The PDK used here is ASAP7 with modified .lib files: the timing, capacitance and power values were changed, while the .lef, .gds and wire RC files are unchanged. All results below are for the modified .lib, and differ from what the original PDK gives.

==> src/rtl/aes_mode_pkg.sv <==
// rtl/aes_mode_pkg.sv - shared types and constants for the AES block-mode controller
//
// Purpose: block width, din_type codes, chaining mode codes and the
// controller FSM state type, imported by every file of the controller.
package aes_mode_pkg;

  localparam int BLOCK_W = 128;

  typedef enum logic [1:0] {
    DT_KEY   = 2'b00,
    DT_IV    = 2'b01,
    DT_PLAIN = 2'b10,
    DT_RSVD  = 2'b11
  } din_type_e;

  localparam logic MODE_ECB = 1'b0;
  localparam logic MODE_CBC = 1'b1;

  typedef enum logic [1:0] {
    ST_ACCUM,
    ST_START,
    ST_WAIT,
    ST_CAPTURE
  } state_e;

endpackage

==> src/rtl/aes_mode_ctrl_if.sv <==
// rtl/aes_mode_ctrl_if.sv - word input and ciphertext beat handshakes of the AES mode controller
//
// Purpose: bundles the din (word in) and dout (beat out) valid/ready streams.
// Signals:
//   din[DIN_W], din_type[2], din_valid, din_ready   - input words, MSB word first
//   dout[DOUT_W], dout_valid, dout_ready, dout_last - ciphertext beats, MSB beat first
// Modports: master = host side, slave = controller side.
interface aes_mode_ctrl_if #(
  parameter int DIN_W  = 8,
  parameter int DOUT_W = 8
) ();

  logic [DIN_W-1:0]  din;
  logic [1:0]        din_type;
  logic              din_valid;
  logic              din_ready;
  logic [DOUT_W-1:0] dout;
  logic              dout_valid;
  logic              dout_ready;
  logic              dout_last;

  modport master (
    output din, din_type, din_valid, dout_ready,
    input  din_ready, dout, dout_valid, dout_last
  );

  modport slave (
    input  din, din_type, din_valid, dout_ready,
    output din_ready, dout, dout_valid, dout_last
  );

endinterface

==> src/rtl/aes_out_fifo_ser.sv <==
// rtl/aes_out_fifo_ser.sv - ciphertext block FIFO with DOUT_W-bit beat serializer
//
// Purpose: holds up to OUT_DEPTH 128-bit blocks and emits the head block as
// 128/DOUT_W beats, MSB beat first; the block is popped on its last beat.
// Ports:
//   clk, rst_                - clock, asynchronous active-high reset
//   push, push_data[128]     - write one block (never issued when full)
//   full, level              - occupancy in blocks
//   dout, dout_valid, dout_ready, dout_last - beat handshake
module aes_out_fifo_ser
  import aes_mode_pkg::*;
#(
  parameter int DOUT_W    = 8,
  parameter int OUT_DEPTH = 4
) (
  input  logic                           clk,
  input  logic                           rst_,
  input  logic                           push,
  input  logic [BLOCK_W-1:0]             push_data,
  output logic                           full,
  output logic [$clog2(OUT_DEPTH+1)-1:0] level,
  output logic [DOUT_W-1:0]              dout,
  output logic                           dout_valid,
  input  logic                           dout_ready,
  output logic                           dout_last
);

  localparam int BEATS  = BLOCK_W / DOUT_W;
  localparam int PTR_W  = (OUT_DEPTH > 1) ? $clog2(OUT_DEPTH) : 1;
  localparam int BEAT_W = (BEATS > 1) ? $clog2(BEATS) : 1;
  localparam int LVL_W  = $clog2(OUT_DEPTH + 1);

  logic [BLOCK_W-1:0] mem [OUT_DEPTH];
  logic [PTR_W-1:0]   wr_ptr;
  logic [PTR_W-1:0]   rd_ptr;
  logic [BEAT_W-1:0]  beat;
  logic [BLOCK_W-1:0] head_shifted;
  logic               pop;

  function automatic logic [PTR_W-1:0] ptr_inc(input logic [PTR_W-1:0] p);
    return (p == PTR_W'(OUT_DEPTH - 1)) ? '0 : p + 1'b1;
  endfunction

  assign dout_valid   = (level != '0);
  assign dout_last    = dout_valid && (beat == BEAT_W'(BEATS - 1));
  assign full         = (level == LVL_W'(OUT_DEPTH));
  // Beat 0 is the most significant slice of the head block.
  assign head_shifted = mem[rd_ptr] >> (DOUT_W * (BEATS - 1 - int'(beat)));
  // Gated so an empty FIFO never shows a stale block.
  assign dout         = dout_valid ? head_shifted[DOUT_W-1:0] : '0;
  assign pop          = dout_valid && dout_ready && dout_last;

  always_ff @(posedge clk or posedge rst_) begin
    if (rst_) begin
      for (int i = 0; i < OUT_DEPTH; i++) mem[i] <= '0;
      wr_ptr <= '0;
      rd_ptr <= '0;
      beat   <= '0;
      level  <= '0;
    end else begin
      if (push) begin
        mem[wr_ptr] <= push_data;
        wr_ptr      <= ptr_inc(wr_ptr);
      end
      if (dout_valid && dout_ready) begin
        if (dout_last) begin
          beat   <= '0;
          rd_ptr <= ptr_inc(rd_ptr);
        end else begin
          beat <= beat + 1'b1;
        end
      end
      case ({push, pop})
        2'b10:   level <= level + 1'b1;
        2'b01:   level <= level - 1'b1;
        default: ;
      endcase
    end
  end

endmodule

==> src/rtl/aes_mode_ctrl.sv <==
// rtl/aes_mode_ctrl.sv - AES block-mode controller: word packing, ECB/CBC chaining, core sequencing
//
// Purpose: packs DIN_W-bit words into key/IV/plaintext blocks, chains
// plaintext with the IV/previous ciphertext in CBC, drives the core
// start/done/read handshake and queues ciphertext for beat output.
// Ports:
//   clk, rst_                 - clock, asynchronous active-high reset
//   mode                      - 0 ECB, 1 CBC; captured when a plaintext block completes
//   io (slave)                - din/dout streams
//   core_key, core_block      - key and chained block to the core
//   core_start, core_read     - one-cycle pulses to the core
//   core_done, core_cipher    - core result (level) and ciphertext
//   fifo_level, busy, err     - status; err is a one-cycle pulse
module aes_mode_ctrl
  import aes_mode_pkg::*;
#(
  parameter int DIN_W     = 8,
  parameter int DOUT_W    = 8,
  parameter int OUT_DEPTH = 4
) (
  input  logic                           clk,
  input  logic                           rst_,
  input  logic                           mode,
  aes_mode_ctrl_if.slave                 io,
  output logic [BLOCK_W-1:0]             core_key,
  output logic [BLOCK_W-1:0]             core_block,
  output logic                           core_start,
  input  logic                           core_done,
  input  logic [BLOCK_W-1:0]             core_cipher,
  output logic                           core_read,
  output logic [$clog2(OUT_DEPTH+1)-1:0] fifo_level,
  output logic                           busy,
  output logic                           err
);

  localparam int WORDS = BLOCK_W / DIN_W;
  localparam int CNT_W = $clog2(WORDS) + 1;

  if ((DIN_W < 8) || (DOUT_W < 8) || (DIN_W > BLOCK_W) || (DOUT_W > BLOCK_W) ||
      ((BLOCK_W % DIN_W) != 0) || ((BLOCK_W % DOUT_W) != 0) || (OUT_DEPTH < 1)) begin : g_bad_params
    $error("aes_mode_ctrl: DIN_W/DOUT_W must divide 128 and OUT_DEPTH must be >= 1");
  end

  state_e             state;
  din_type_e          blk_type;
  din_type_e          cur_type;
  logic [BLOCK_W-1:0] acc;
  logic [BLOCK_W-1:0] acc_shift;
  logic [BLOCK_W-1:0] chain;
  logic [CNT_W-1:0]   cnt;
  logic               mode_r;
  logic               fifo_full;
  logic               accept;
  logic               last_word;
  logic               push;

  assign cur_type     = din_type_e'(io.din_type);
  // Held low during reset so every output reads 0 while rst_ is high.
  assign io.din_ready = !rst_ && (state == ST_ACCUM) && !fifo_full;
  assign accept       = io.din_valid && io.din_ready;
  assign acc_shift    = (acc << DIN_W) | BLOCK_W'(io.din);
  assign last_word    = (cnt == CNT_W'(WORDS - 1));
  assign push         = (state == ST_CAPTURE);
  assign busy         = (state != ST_ACCUM);

  always_ff @(posedge clk or posedge rst_) begin
    if (rst_) begin
      state      <= ST_ACCUM;
      blk_type   <= DT_KEY;
      acc        <= '0;
      chain      <= '0;
      cnt        <= '0;
      mode_r     <= MODE_ECB;
      core_key   <= '0;
      core_block <= '0;
      core_start <= 1'b0;
      core_read  <= 1'b0;
      err        <= 1'b0;
    end else begin
      core_start <= 1'b0;
      core_read  <= 1'b0;
      err        <= 1'b0;
      case (state)
        ST_ACCUM: begin
          if (accept) begin
            if (cur_type == DT_RSVD) begin
              err <= 1'b1;
            end else if ((cnt != '0) && (cur_type != blk_type)) begin
              // Partial block is abandoned; this word opens a fresh block.
              err      <= 1'b1;
              acc      <= BLOCK_W'(io.din);
              cnt      <= CNT_W'(1);
              blk_type <= cur_type;
            end else if (last_word) begin
              cnt <= '0;
              acc <= acc_shift;
              case (cur_type)
                DT_KEY: core_key <= acc_shift;
                DT_IV:  chain    <= acc_shift;
                default: begin
                  // Block and start are registered together so core_start
                  // lands in the cycle right after the last word.
                  core_block <= (mode == MODE_CBC) ? (acc_shift ^ chain) : acc_shift;
                  mode_r     <= mode;
                  core_start <= 1'b1;
                  state      <= ST_START;
                end
              endcase
            end else begin
              acc      <= acc_shift;
              cnt      <= cnt + 1'b1;
              blk_type <= cur_type;
            end
          end
        end
        ST_START: state <= ST_WAIT;
        ST_WAIT: begin
          if (core_done) begin
            core_read <= 1'b1;
            state     <= ST_CAPTURE;
          end
        end
        ST_CAPTURE: begin
          if (mode_r == MODE_CBC) chain <= core_cipher;
          state <= ST_ACCUM;
        end
        default: state <= ST_ACCUM;
      endcase
    end
  end

  aes_out_fifo_ser #(
    .DOUT_W    (DOUT_W),
    .OUT_DEPTH (OUT_DEPTH)
  ) u_out_fifo (
    .clk        (clk),
    .rst_       (rst_),
    .push       (push),
    .push_data  (core_cipher),
    .full       (fifo_full),
    .level      (fifo_level),
    .dout       (io.dout),
    .dout_valid (io.dout_valid),
    .dout_ready (io.dout_ready),
    .dout_last  (io.dout_last)
  );

endmodule

==> src/flat_wrapper.sv <==
// flat-port wrapper written by rule: the top's interface ports become plain ports
module aes_mode_ctrl_flat import aes_mode_pkg::*;
#(
  parameter int DIN_W     = 8,
  parameter int DOUT_W    = 8,
  parameter int OUT_DEPTH = 4
)
  (clk, rst_, mode, core_key, core_block, core_start, core_done, core_cipher, core_read, fifo_level, busy, err, io_din, io_din_type, io_din_valid, io_dout_ready, io_din_ready, io_dout, io_dout_valid, io_dout_last);
  aes_mode_ctrl_if #(.DIN_W(DIN_W), .DOUT_W(DOUT_W)) io_i ();
  input  logic clk;
  input  logic rst_;
  input  logic mode;
  output logic [BLOCK_W-1:0] core_key;
  output logic [BLOCK_W-1:0] core_block;
  output logic core_start;
  input  logic core_done;
  input  logic [BLOCK_W-1:0] core_cipher;
  output logic core_read;
  output logic [$clog2(OUT_DEPTH+1)-1:0] fifo_level;
  output logic busy;
  output logic err;
  input wire logic [$bits(io_i.din)-1:0] io_din;
  input wire logic [$bits(io_i.din_type)-1:0] io_din_type;
  input wire logic [$bits(io_i.din_valid)-1:0] io_din_valid;
  input wire logic [$bits(io_i.dout_ready)-1:0] io_dout_ready;
  output wire logic [$bits(io_i.din_ready)-1:0] io_din_ready;
  output wire logic [$bits(io_i.dout)-1:0] io_dout;
  output wire logic [$bits(io_i.dout_valid)-1:0] io_dout_valid;
  output wire logic [$bits(io_i.dout_last)-1:0] io_dout_last;
  assign io_i.din = io_din;
  assign io_i.din_type = io_din_type;
  assign io_i.din_valid = io_din_valid;
  assign io_i.dout_ready = io_dout_ready;
  assign io_din_ready = io_i.din_ready;
  assign io_dout = io_i.dout;
  assign io_dout_valid = io_i.dout_valid;
  assign io_dout_last = io_i.dout_last;
  aes_mode_ctrl #(.DIN_W(DIN_W), .DOUT_W(DOUT_W), .OUT_DEPTH(OUT_DEPTH)) u_core (.clk(clk), .rst_(rst_), .mode(mode), .io(io_i), .core_key(core_key), .core_block(core_block), .core_start(core_start), .core_done(core_done), .core_cipher(core_cipher), .core_read(core_read), .fifo_level(fifo_level), .busy(busy), .err(err));
endmodule
==> config.mk <==
export PLATFORM = asap7
export DESIGN_NAME = aes_mode_ctrl_flat
export DESIGN_NICKNAME = d
export VERILOG_FILES = /design/src/rtl/aes_mode_pkg.sv /design/src/rtl/aes_mode_ctrl_if.sv /design/src/rtl/aes_out_fifo_ser.sv /design/src/rtl/aes_mode_ctrl.sv /design/src/flat_wrapper.sv
export SDC_FILE = /design/constraint.sdc
export NUM_CORES = 2
export LEC_CHECK = 0
export BC_NLDM_LIB_FILES = /design/modified/asap7sc7p5t_AO_RVT_FF_nldm_211120.lib /design/modified/asap7sc7p5t_INVBUF_RVT_FF_nldm_220122.lib /design/modified/asap7sc7p5t_OA_RVT_FF_nldm_211120.lib /design/modified/asap7sc7p5t_SIMPLE_RVT_FF_nldm_211120.lib /design/modified/asap7sc7p5t_SEQ_RVT_FF_nldm_220123.lib
export BUFFER_PORTS_ARGS = -buffer_cell BUFx2_ASAP7_75t_R
export CORE_MARGIN = 2
export CORE_UTILIZATION = 60
export CORNER = BC
export CTS_BUF_LIST = BUFx16f_ASAP7_75t_R
export CTS_CLUSTER_SIZE = 12
export DETAILED_ROUTE_END_ITERATION = 10
export PLACE_DENSITY = 0.81
export SKIP_CTS_REPAIR_TIMING = 1
export SLEW_MARGIN = 20
export SYNTH_ARGS = -nofsm -noshare
export SYNTH_HDL_FRONTEND = slang
export SYNTH_SLANG_ARGS = --single-unit
==> constraint.sdc <==
# times in ps, capacitances in fF
create_clock -name clk -period 4130 [get_ports clk]
set_input_delay 413 -clock clk [delete_from_list [all_inputs] [get_ports clk]]
set_output_delay 413 -clock clk [all_outputs]
set_load 3 [all_outputs]
==> asap7_excerpts/config.mk <==
# From asap7/config.mk (excerpt)
# The design's config.mk overrides what is set with ?=.
export DONT_USE_CELLS          = *x1p*_ASAP7* *xp*_ASAP7*
export DONT_USE_CELLS          += SDF* ICG*
export PLACE_DENSITY ?= 0.60
export MIN_ROUTING_LAYER       ?= M2
export MIN_CLK_ROUTING_LAYER   ?= M4
export MAX_ROUTING_LAYER       ?= M7
==> asap7_excerpts/tech.lef <==
# From asap7/lef/asap7_tech_1x_201209.lef (excerpt)
LAYER M2
  TYPE ROUTING ;
  DIRECTION HORIZONTAL ;
  WIDTH 0.018 ;
  PITCH 0.045 0.036 ;
END M2
LAYER M3
  TYPE ROUTING ;
  DIRECTION VERTICAL ;
  PITCH 0.036 ;
  WIDTH 0.018 ;
END M3
LAYER M4
  TYPE ROUTING ;
  DIRECTION HORIZONTAL ;
  PITCH 0.048 ;
  WIDTH 0.024 ;
END M4
LAYER M5
  TYPE ROUTING ;
  DIRECTION VERTICAL ;
  PITCH 0.048 ;
  WIDTH 0.024 ;
END M5
LAYER M6
  TYPE ROUTING ;
  DIRECTION HORIZONTAL ;
  PITCH 0.064 ;
  WIDTH 0.032 ;
END M6
LAYER M7
  TYPE ROUTING ;
  DIRECTION VERTICAL ;
  PITCH 0.064 ;
  WIDTH 0.032 ;
  TYPE ROUTING ;
  DIRECTION VERTICAL ;
END M7
# From asap7/lef/asap7sc7p5t_28_R_1x_220121a.lef (excerpt)
SITE asap7sc7p5t
  CLASS CORE ;
  SIZE 0.054 BY 0.270 ;
END asap7sc7p5t
==> asap7_excerpts/setRC.tcl <==
# From asap7/setRC.tcl (excerpt)
# Resistance in kohm and capacitance in fF, per um of wire. Final timing uses extracted values instead.
set_layer_rc -layer M2 -resistance 4.62311E-02 -capacitance 1.84542E-01
set_layer_rc -layer M3 -resistance 3.63251E-02 -capacitance 1.53955E-01
set_layer_rc -layer M4 -resistance 2.03083E-02 -capacitance 1.89434E-01
set_layer_rc -layer M5 -resistance 1.93005E-02 -capacitance 1.71593E-01
set_layer_rc -layer M6 -resistance 1.18619E-02 -capacitance 1.76146E-01
set_layer_rc -layer M7 -resistance 1.25311E-02 -capacitance 1.47030E-01
set_wire_rc -signal -resistance 3.23151E-02 -capacitance 1.73323E-01
set_wire_rc -clock -resistance 5.13971E-02 -capacitance 1.44549E-01
==> asap7_excerpts/modified/cells.lib <==
/* modified .lib: these are not the original PDK's values */
/* An excerpt, not the whole library; the values are the modified ones that the flow read. It holds,
   for a selection of cell families, the type with the most instances after synthesis. It also
   covers part of the worst setup path after layout. Delay tables are given for some arcs of that
   path, cut to the rows and columns near its slews and loads. Where several tables fit an arc's
   edges, the slowest sets its delay; tables that set no delay on this path are left out. The other
   tables are samples, cut to their first index points. Units and nominal conditions, the same in
   each file, are given once. Other cells, attributes and tables are omitted. */
/* /design/modified/asap7sc7p5t_AO_RVT_FF_nldm_211120.lib (modified) */
library (asap7sc7p5t_AO_RVT_FF_nldm_211120) {
  delay_model : table_lookup;
  capacitive_load_unit (1,ff);
  leakage_power_unit : "1pW";
  time_unit : "1ps";
  voltage_unit : "1V";
  nom_voltage : 0.77;
  lu_table_template (delay_template_7x7_x1) {
    variable_1 : input_net_transition;
    variable_2 : total_output_net_capacitance;
  }
  cell (AO211x2_ASAP7_75t_R) {
    area : 0.23328;
    pin (Y) {
      direction : output;
      function : "(A1 * A2) + (B) + (C)";
      timing () {
        related_pin : "C";
        timing_sense : positive_unate;
        timing_type : combinational;
        when : "(A1 * !A2 * !B)";
        cell_fall (delay_template_7x7_x1) {
          index_1 ("5, 10, 20, 40");
          index_2 ("1.44, 2.88");
          values ( \
            "13.157, 15.2008", \
            "14.293, 16.3387", \
            "16.5086, 18.5413", \
            "19.6593, 21.7597" \
          );
        }
      }
    }
    pin (A1) {
      direction : input;
      capacitance : 0.819213;
    }
    pin (A2) {
      direction : input;
      capacitance : 0.776281;
    }
    pin (B) {
      direction : input;
      capacitance : 0.741103;
    }
    pin (C) {
      direction : input;
      capacitance : 0.774133;
    }
  }
  cell (AO21x1_ASAP7_75t_R) {
    area : 0.08748;
    leakage_power () {
      value : 109.9;
    }
    pin (Y) {
      direction : output;
      function : "(A1 * A2) + (B)";
    }
    pin (A1) {
      direction : input;
      capacitance : 0.508407;
    }
    pin (A2) {
      direction : input;
      capacitance : 0.520022;
    }
    pin (B) {
      direction : input;
      capacitance : 0.52026;
    }
  }
}
/* /design/modified/asap7sc7p5t_INVBUF_RVT_FF_nldm_220122.lib (modified) */
library (asap7sc7p5t_INVBUF_RVT_FF_nldm_211120) {
  lu_table_template (delay_template_7x7_x1) {
    variable_1 : input_net_transition;
    variable_2 : total_output_net_capacitance;
  }
  cell (BUFx2_ASAP7_75t_R) {
    area : 0.0729;
    leakage_power () {
      value : 104.374;
    }
    pin (Y) {
      direction : output;
      function : "A";
      timing () {
        related_pin : "A";
        timing_sense : positive_unate;
        timing_type : combinational;
        cell_rise (delay_template_7x7_x1) {
          index_1 ("5, 10");
          index_2 ("2.88, 5.76");
          values ( \
            "14.2371, 18.0921", \
            "15.681, 19.5384" \
          );
        }
        cell_fall (delay_template_7x7_x1) {
          index_1 ("5, 10");
          index_2 ("2.88, 5.76, 11.52");
          values ( \
            "14.6692, 18.2557, 24.7812", \
            "16.2104, 19.7694, 26.2929" \
          );
        }
      }
    }
    pin (A) {
      direction : input;
      capacitance : 0.502027;
    }
  }
  cell (INVx1_ASAP7_75t_R) {
    area : 0.04374;
    leakage_power () {
      value : 41.7487;
    }
    pin (Y) {
      direction : output;
      function : "!A";
    }
    pin (A) {
      direction : input;
      capacitance : 0.704227;
    }
  }
  cell (INVx2_ASAP7_75t_R) {
    area : 0.05832;
    pin (Y) {
      direction : output;
      function : "!A";
      timing () {
        related_pin : "A";
        timing_sense : negative_unate;
        timing_type : combinational;
        cell_rise (delay_template_7x7_x1) {
          index_1 ("5, 10, 20");
          index_2 ("1.44, 2.88, 5.76");
          values ( \
            "4.01075, 5.6048, 8.77695", \
            "5.14751, 6.994, 10.1109", \
            "6.77234, 9.23558, 12.9879" \
          );
        }
      }
    }
    pin (A) {
      direction : input;
      capacitance : 1.36006;
    }
  }
}
/* /design/modified/asap7sc7p5t_OA_RVT_FF_nldm_211120.lib (modified) */
library (asap7sc7p5t_OA_RVT_FF_nldm_211120) {
  lu_table_template (delay_template_7x7_x1) {
    variable_1 : input_net_transition;
    variable_2 : total_output_net_capacitance;
  }
  power_lut_template (power_template_7x7_x1) {
    variable_1 : input_transition_time;
    variable_2 : total_output_net_capacitance;
  }
  cell (OA21x2_ASAP7_75t_R) {
    area : 0.10206;
    leakage_power () {
      value : 146.807;
    }
    pin (Y) {
      direction : output;
      function : "(A1 * B) + (A2 * B)";
      timing () {
        related_pin : "A1";
        timing_sense : positive_unate;
        timing_type : combinational;
        cell_rise (delay_template_7x7_x1) {
          index_1 ("5, 10");
          index_2 ("1.44, 2.88");
          values ( \
            "12.1507, 14.1166", \
            "13.286, 15.2525" \
          );
        }
      }
      internal_power () {
        related_pin : "B";
        when : "(!A1 * A2)";
        rise_power (power_template_7x7_x1) {
          index_1 ("5, 10, 20");
          index_2 ("1.44, 2.88");
          values ( \
            "0.210045, 0.219765", \
            "0.204337, 0.213413", \
            "0.199737, 0.206231" \
          );
        }
      }
    }
    pin (A1) {
      direction : input;
      capacitance : 0.488502;
    }
    pin (A2) {
      direction : input;
      capacitance : 0.512307;
    }
    pin (B) {
      direction : input;
      capacitance : 0.502694;
    }
  }
}
/* /design/modified/asap7sc7p5t_SIMPLE_RVT_FF_nldm_211120.lib (modified) */
library (asap7sc7p5t_SIMPLE_RVT_FF_nldm_250407) {
  lu_table_template (delay_template_7x7) {
    variable_1 : input_net_transition;
    variable_2 : total_output_net_capacitance;
  }
  power_lut_template (power_template_7x7) {
    variable_1 : input_transition_time;
    variable_2 : total_output_net_capacitance;
  }
  cell (AND2x2_ASAP7_75t_R) {
    area : 0.08748;
    cell_leakage_power : 84.0783;
    leakage_power () {
      value : 84.0783;
    }
    pin (Y) {
      direction : output;
      function : "(A * B)";
      timing () {
        related_pin : "A";
        timing_sense : positive_unate;
        timing_type : combinational;
        cell_rise (delay_template_7x7) {
          index_1 ("5, 10");
          index_2 ("1.44, 2.88");
          values ( \
            "11.8744, 13.9077", \
            "12.667, 14.6983" \
          );
        }
      }
    }
    pin (A) {
      direction : input;
      capacitance : 0.520285;
    }
    pin (B) {
      direction : input;
      capacitance : 0.53085;
    }
  }
  cell (NAND2x1_ASAP7_75t_R) {
    area : 0.08748;
    cell_leakage_power : 90.5483;
    leakage_power () {
      value : 90.5483;
    }
    pin (Y) {
      direction : output;
      function : "(!A) + (!B)";
      timing () {
        related_pin : "A";
        timing_sense : negative_unate;
        timing_type : combinational;
        cell_rise (delay_template_7x7) {
          index_1 ("5, 10");
          index_2 ("0.72, 1.44, 2.88");
          values ( \
            "4.80806, 6.04946, 8.46257", \
            "5.82427, 7.07308, 9.50262" \
          );
        }
      }
      internal_power () {
        related_pin : "B";
        rise_power (power_template_7x7) {
          index_1 ("5, 10, 20");
          index_2 ("0.72, 1.44, 2.88");
          values ( \
            "0.199424, 0.218035, 0.235063", \
            "0.181886, 0.198033, 0.216814", \
            "0.175686, 0.185346, 0.198305" \
          );
        }
      }
    }
    pin (A) {
      direction : input;
      capacitance : 0.927923;
    }
    pin (B) {
      direction : input;
      capacitance : 0.929273;
    }
  }
  cell (NOR2x1_ASAP7_75t_R) {
    area : 0.08748;
    cell_leakage_power : 35.3221;
    leakage_power () {
      value : 35.3221;
    }
    pin (Y) {
      direction : output;
      function : "(!A * !B)";
      timing () {
        related_pin : "A";
        timing_sense : negative_unate;
        timing_type : combinational;
        cell_rise (delay_template_7x7) {
          index_1 ("5, 10");
          index_2 ("0.72, 1.44, 2.88");
          values ( \
            "4.32459, 5.52863, 7.88357", \
            "5.10138, 6.34385, 8.71057" \
          );
        }
      }
    }
    pin (A) {
      direction : input;
      capacitance : 0.871552;
    }
    pin (B) {
      direction : input;
      capacitance : 0.883352;
    }
  }
  cell (OR3x1_ASAP7_75t_R) {
    area : 0.08748;
    cell_leakage_power : 77.9032;
    leakage_power () {
      value : 77.9032;
    }
    pin (Y) {
      direction : output;
      function : "(A) + (B) + (C)";
      timing () {
        related_pin : "A";
        timing_sense : positive_unate;
        timing_type : combinational;
        cell_rise (delay_template_7x7) {
          index_1 ("5, 10");
          index_2 ("0.72, 1.44, 2.88");
          values ( \
            "8.28799, 10.0149, 13.2516", \
            "9.45553, 11.1846, 14.4276" \
          );
        }
      }
    }
    pin (A) {
      direction : input;
      capacitance : 0.647158;
    }
    pin (B) {
      direction : input;
      capacitance : 0.607055;
    }
    pin (C) {
      direction : input;
      capacitance : 0.639805;
    }
  }
  cell (TIEHIx1_ASAP7_75t_R) {
    area : 0.04374;
    cell_leakage_power : 1.13295;
    leakage_power () {
      value : 1.13295;
    }
    pin (H) {
      direction : output;
      function : "1";
    }
  }
  cell (XNOR2x2_ASAP7_75t_R) {
    area : 0.16038;
    cell_leakage_power : 104.968;
    leakage_power () {
      value : 104.968;
    }
    pin (Y) {
      direction : output;
      function : "(A * B) + (!A * !B)";
      timing () {
        related_pin : "A";
        timing_sense : non_unate;
        timing_type : combinational;
        cell_rise (delay_template_7x7) {
          index_1 ("5, 10, 20");
          index_2 ("1.44, 2.88, 5.76");
          values ( \
            "18.6618, 20.7024, 24.3662", \
            "19.7016, 21.7472, 25.4072", \
            "21.5216, 23.5645, 27.234" \
          );
        }
      }
    }
    pin (A) {
      direction : input;
      capacitance : 1.07142;
    }
    pin (B) {
      direction : input;
      capacitance : 1.0042;
    }
  }
}
/* /design/modified/asap7sc7p5t_SEQ_RVT_FF_nldm_220123.lib (modified) */
library (asap7sc7p5t_SEQ_RVT_FF_nldm_220123) {
  lu_table_template (delay_template_7x7) {
    variable_1 : input_net_transition;
    variable_2 : total_output_net_capacitance;
  }
  power_lut_template (passive_power_template_7x1) {
    variable_1 : input_transition_time;
  }
  cell (DFFASRHQNx1_ASAP7_75t_R) {
    area : 0.37908;
    leakage_power () {
      value : 158.257;
    }
    pin (QN) {
      direction : output;
      function : "IQN";
      timing () {
        related_pin : "CLK";
        timing_sense : non_unate;
        timing_type : rising_edge;
        cell_rise (delay_template_7x7) {
          index_1 ("5, 10, 20");
          index_2 ("0.72, 1.44");
          values ( \
            "25.1219, 27.5235", \
            "26.1521, 28.5607", \
            "27.9934, 30.4023" \
          );
        }
      }
    }
    pin (CLK) {
      direction : input;
      capacitance : 0.452837;
      internal_power () {
        when : "(!D * !RESETN * !SETN * !QN)";
        rise_power (passive_power_template_7x1) {
          index_1 ("5, 10, 20");
          values ( \
            "0.21408, 0.210982, 0.207982" \
          );
        }
      }
    }
    pin (D) {
      direction : input;
      capacitance : 0.561086;
    }
    pin (RESETN) {
      direction : input;
      capacitance : 0.722618;
    }
    pin (SETN) {
      direction : input;
      capacitance : 1.04801;
    }
    ff (IQN,IQNN) {
      clear : "!SETN";
      clocked_on : "CLK";
      next_state : "!D";
      preset : "!RESETN";
    }
  }
}
The following results are with the modified .lib, not the original.
* Yosys cells after proc, flatten, opt, wreduce, memory -nomap -nowiden *
Index checks and enable logic that the tools add are counted.
W data, S select, Z words.

storage, ports and cells
  register bits after elaboration = 1,040
  output and inout port bits = 274
  logic and storage cells = 127

operators by class
  add/sub/neg operators = 7
  magnitude comparators = 3
  eq/ne operators = 22
  shift-type cells = 1
  muxes and demuxes = 43
  bitwise gates (word level) = 7
  reduce and logical (&&, ||, !) cells = 25

operator list
  kind                  number
  $mux W128             10
  $bwmux W512           1
  $bmux W128 S2         1
  $demux W128 S2        1
  $pmux W128 S2         1
  $or A128 B8 Y128      1
  $shr A128 B32 Y8      1
  $xor A128 B128 Y128   1
  $mux W120             1
  $mux W2               10
  $reduce_and A6 Y1     3
  $eq A2 B2 Y1 const B  6
  $mux W1               12
  $ne A2 B2 Y1 const B  6
  $mux W5               2
  $logic_and A1 B1 Y1   8
  $mux W8               1
  $pmux W2 S4           1
  $reduce_and A7 Y1     1
  $eq A2 B1 Y1 const B  3
  $ge A3 B3 Y1 const B  2
  $ne A2 B1 Y1 const B  3
  $not A2 Y3            2
  $pmux W3 S2           1
  22 further kinds      29

* Logic depth before layout (Yosys ltp) *
  word-level depth = 8
  depth in mapped cells = 11
  depth with buffers taken out = 8

* By module *
A second synthesis with hierarchy kept.

unflattened totals
  cell total of the unflattened synthesis = 5,343
  area, all modules = 790.090 um2

modules (own cells, without submodules)
  module            times used  cells an instance  area each (um2)  seq. area each (um2)
  aes_out_fifo_ser  1           2,680              395.497          198.259
  aes_mode_ctrl     1           2,663              394.593          195.984

* Worst setup path before layout *
Ideal clock, no wire load.

  path type = input-to-output
  start = input port rst_
  end = output port io_din_ready
  arrival = 434.7 ps
  data required time = 3,717.0 ps
  setup slack = 3,282.3 ps
  cell stages on the path = 2
  buffers on the path = 0
  cell sequence = AO211x2 > INVx2

between the ends
  longest elaborated chain between the ends = 3

ends and longest elaborated chain
  what                              line                 source
  from (decl)                       flat_wrapper.sv:11   input logic rst_;
  $logic_not A1 Y1                  aes_mode_ctrl.sv:59  assign io.din_ready = !rst_ && (state == ST_ACCUM) && !fifo_full;
  $logic_and A1 B1 Y1 (2 in a row)  aes_mode_ctrl.sv:59
  to (decl)                         flat_wrapper.sv:26   output wire logic [$bits(io_i.din_ready)-1:0] io_din_ready;

No other way between the ends.

* Final worst setup path *
Same ends and word-level chain as after synthesis.

* Cells and area after synthesis, for the excerpt's cell types *
cells by type
  library cell                   number  total area (um2)
  DFFASRHQNx1                    1,040   394.243
  NAND2x1                        969     84.768
  OA21x2                         695     70.932
  INVx1                          486     21.258
  BUFx2                          438     31.930
  AND2x2                         367     32.105
  AO21x1                         149     13.035
  OR3x1                          142     12.422
  XNOR2x2                        138     22.132
  NOR2x1                         9       0.787
  INVx2                          2       0.117
  AO211x2                        1       0.233
  TIEHIx1                        1       0.044
  types not in the excerpt (24)  823     95.747
  all cells                      5,260   779.753

* Cell delays on the worst setup path of the routed design *
With extracted wires. A load is pins plus wire; the timer also models wire resistance, so a delay can differ from the table's value at that load.

start of the path
  path type = input-to-output
  arrival at the input port = 413.0 ps

arc by arc
  library cell  arc     transitions   wire delay to the input (ps)  input slew (ps)  load capacitance (fF)  cell delay (ps)  output arrival (ps)
  BUFx2         A -> Y  fall -> fall  0.1                           0.2              2.91                   13.1             426.1
  AO211x2       C -> Y  fall -> fall  0.2                           10.2             2.79                   16.1             442.4
  INVx2         A -> Y  fall -> rise  0.3                           9.9              2.48                   6.3              449.0
  BUFx2         A -> Y  rise -> rise  0.3                           8.3              3.27                   15.6             464.9

end of the path
  arrival = 465.3 ps
  data required time = 3,717.0 ps
  setup slack = 3,251.7 ps

The following results are with the modified .lib, not the original.
==> impl.org <==
** Finish
- Fraction of layout cells with a size suffix above 1 :: 33.90%
- After routing the design area is 869.0 µm².
- Post-layout utilization of the core :: 67.80%
- Diodes inserted :: 0
- From synthesis to final layout, the design area changed by 11.45%.
- Total number of nets in the final design :: 6,521

** Timing
- Measured against its own limit, the worst slew margin works out to 4.449%.
- Setup WS post-layout :: 3252 ps
- The number of endpoints with negative hold slack in the final report was 0.
- The smallest clock period supported by the final layout is computed as 878.3 ps.
- The final critical path takes up 21.27% of the cycle.
- Highest achievable clock rate :: 1139 MHz
- Setup violations remaining at the end of the flow were counted as 0.
- Final worst clock skew :: 8.327 ps
- For the pin with the worst max-slew slack, the measured transition is 305.8 ps.
- RSZ-0062 raised after global routing :: no
- Number of max-slew violations in the final report :: 0
- Setup total negative slack on the finished layout was measured at 0 ps.

** Power and ir drop
- Leakage Power :: 507.9 nW
- Combinational logic is responsible for 43.0% of the overall power.
- Max rail drop VDD :: 0.8641 mV
- After layout, the design draws a total of 0.001394 W.
- Switching pwr :: 0.0005333 W
- In this run switching power makes up 38.25% of total power.
- Registers are responsible for 32.3% of the overall power.
- Power spread over the standard cell area amounts to 1604 nW/µm².
- Cell-internal power :: 0.0008603 W
- Per report_power, the clock group accounts for 24.7% of the total.

** Worst setup path
- The most critical setup path has its startpoint at rst_.
- Crit path required time :: 3717 ps
- For this design, the slowest cell found on the critical path is AO211x2.
- In this run the worst path has a maximum fanout of 3.
- The startpoint identified for the worst register-to-register timing path is u_core.u_out_fifo.level[2]$_DFFE_PP0P_.
- Walking the worst path, the cells encountered are BUFx2, AO211x2, INVx2, BUFx2.
- Worst Setup End Kind :: output pin
- Crit-path max cell delay :: 16 ps
- By instance count, the cell type seen most on the critical path is BUFx2.
- Worst EP arrival :: 465 ps
- The critical path is of the primary input to output pin type.
- STA classifies the critical path startpoint as a primary input.
- R2R setup slack :: 3652 ps

** Synth
- For this run, the number of Yosys warnings is 1.
- Flip-flop and latch count after synthesis :: 1,040
- Share of flip-flops with an asynchronous set or reset :: 100.0%
- Mapped Cells :: 5,260
- Largest area contributor in the synthesized netlist :: DFFASRHQNx1
- Top-area cell type share of the netlist area :: 50.56%
- Syn Std Cell Area :: 779.8 µm²
- Cell types occupying the most area after synthesis :: DFFASRHQNx1, NAND2x1, OA21x2
- Mean Syn Cell Area :: 0.1482 µm²
- Sequential element share of the synthesized area :: 50.56%
- The number of different library cells used by synthesis comes to 37.
- Most common library cells after synthesis :: DFFASRHQNx1, NAND2x1, OA21x2, INVx1, BUFx2
- Most used standard cell by instance count after synthesis :: DFFASRHQNx1
- Main flop type after synthesis :: DFFASRHQNx1

** CTS
- CTS sink count :: 1,040
- Worst-case clock buffer depth :: 3
- Clock-pin slew was measured on the worst setup and hold paths at 8 ps.
- Total CTS buffers :: 96
- The clock tree synthesis step divided the H-tree into 3 levels.
- Latest clock arrival within the worst-skew pair :: 68 ps
- TritonCTS built the clock tree.
- CTS placed an instance of BUFx16f at the clock tree root.

** Floorplan
- Core Rows :: 132
- Vert. Die Dim :: 40.05 µm
- The floorplan step defined a die boundary enclosing 1604 µm².
- For this design the top-level I/O count stands at 418.
- Initial core utilization :: 60.83%
- The floorplan step defined a core boundary enclosing 1282 µm².
- Horizontal die dimension :: 40.05 µm

** Placed design
- Cell Area, Placed :: 834.4 µm²
- Detailed placement finished with a half-perimeter wire length of 11,430 µm.
- Global placement routability congestion :: 0.5790
- Port buffering added 417 buffers.
- Pre-CTS setup slack :: 3252 ps

** Routing
- DRC violations left :: 0
- Dividing the detail-routed via count by the number of cells gives 7.743.
- TritonRoute pass-1 iters :: 6
- Summing over every cut layer, the via total after detailed routing is 51,990.
- Once detail routing completed, the nets flagged for antenna violations numbered 0.
- After the first detailed-routing iteration, the DRC count stood at 1,646.
- Dividing the detail-routed wire length by the instance count gives 2.614 µm.
- Summed over all layers, the routed wires come to 17,550 µm.

** Worst hold path
- Kind of path behind the tightest hold check :: flop to flop
- Hold path startpoint :: u_core.chain[4]$_DFFE_PP0P_

** GRT
- Total global-route track usage :: 12.71%
- Pin count of the biggest net entering global routing :: 146
- Global routing finished with a remaining overflow of 0.
- First-pass GRT wire length :: 26,530 µm
- The via count of the first global-routing pass was 46,000.

** Run status
- Outcome :: completed

** Flow run
- Max-cap violations in this run came to 0.
## sequential cells by signal (all words and copies together) (netlist names), 3 cells and up
signal	flops
u_core.acc	120
u_core.chain	128
u_core.cnt	5
u_core.core_block	128
u_core.core_key	128
u_core.u_out_fifo.beat	4
u_core.u_out_fifo.level	3
u_core.u_out_fifo.mem	512
## worst max-delay path, delay by kind of cell
family	cells	cell delay, ps
buffers and inverters	3	35
AO/OA/AOI/OAI	1	16
## path summary, 6_finish.rpt
kind / cells past startpoint / to
max: 4 / io_din_ready
min: 1 / u_core.chain[4]$_DFFE_PP0P_
max reg2reg: 8 / u_core.core_block[61]$_DFFE_PP0P_
min reg2reg: 1 / u_core.chain[4]$_DFFE_PP0P_
max in group asynchronous: 5 / u_core.chain[53]$_DFFE_PP0P_
min in group asynchronous: 2 / u_core.err$_DFF_PP0_
## metal layers
layer  GRT usage [%]  vias up  routed length, µm
M1                 -    18150                  -
M2             30.30    29250               5818
M3             26.30     4131               8826
M4             3.362      446               2404
M5             2.401       14                491
M6                 0        0                  8
M7                 0        -                  0
## cell usage in the layout (no fill, tap or decap), types with 21 or more instances in the layout
master       Yosys  layout
OAI21x1        147     147
BUFx3           34      30
OA211x2        204     204
AOI21x1        145     145
AO33x2          27      27
AO21x1         149     148
OR2x2           32      31
OR3x1          142     137
AO221x1         21      21
TIEHIx1          1    1040
AND2x2         367     367
BUFx16f          0     107
XNOR2x2        138     138
DFFASRHQNx1   1040    1040
OA21x2         695     695
AOI22x1         23      23
INVx1          486     484
NAND2x1        969     969
AO21x2         100     101
BUFx2          438     417
## layout make-up
type	instances	area (µm²)
inverter	488	21.43
clock buffer	97	31.11
timing repair buffer	469	37.98
tap	331	9.652
multi-input combinational	3242	327.2
tie	1040	45.49
sequential	1040	394.2
clock inverter	7	1.954
fill	6533	412.7
## kinds of logic (layout without fill, tap and decap cells)
family	Yosys count	after routing	synth area share, %
other	1	1040	0.005609
XOR/XNOR	141	141	2.902
flip-flops	1040	1040	50.56
buffers and inverters	977	1061	7.524
AO/OA/AOI/OAI	1542	1542	21.46
AND/OR/NAND/NOR	1559	1559	17.55
## through the flow
stage	hold WS (ps)	std cells
5_1_grt	27.08	6714
2_1_floorplan	25.42	6299
3_3_place_gp	26.05	6600
4_1_cts	26.46	6709
3_5_place_dp	26.32	6605
6_report	26.27	6714
## power groups by stage
stage / clock, W / sequential (W) / combinational [W]
4_1_cts: 0.000345 / 0.000449 / 0.000592
6_report: 0.000344 / 0.000450 / 0.000600
3_3_place_gp: 0 / 0.000449 / 0.000580
5_1_grt: 0.000357 / 0.000457 / 0.000626
2_1_floorplan: 0 / 0.000434 / 0.000548
3_5_place_dp: 0 / 0.000451 / 0.000589
No activity file was read; power rests on OpenSTA's default activity.
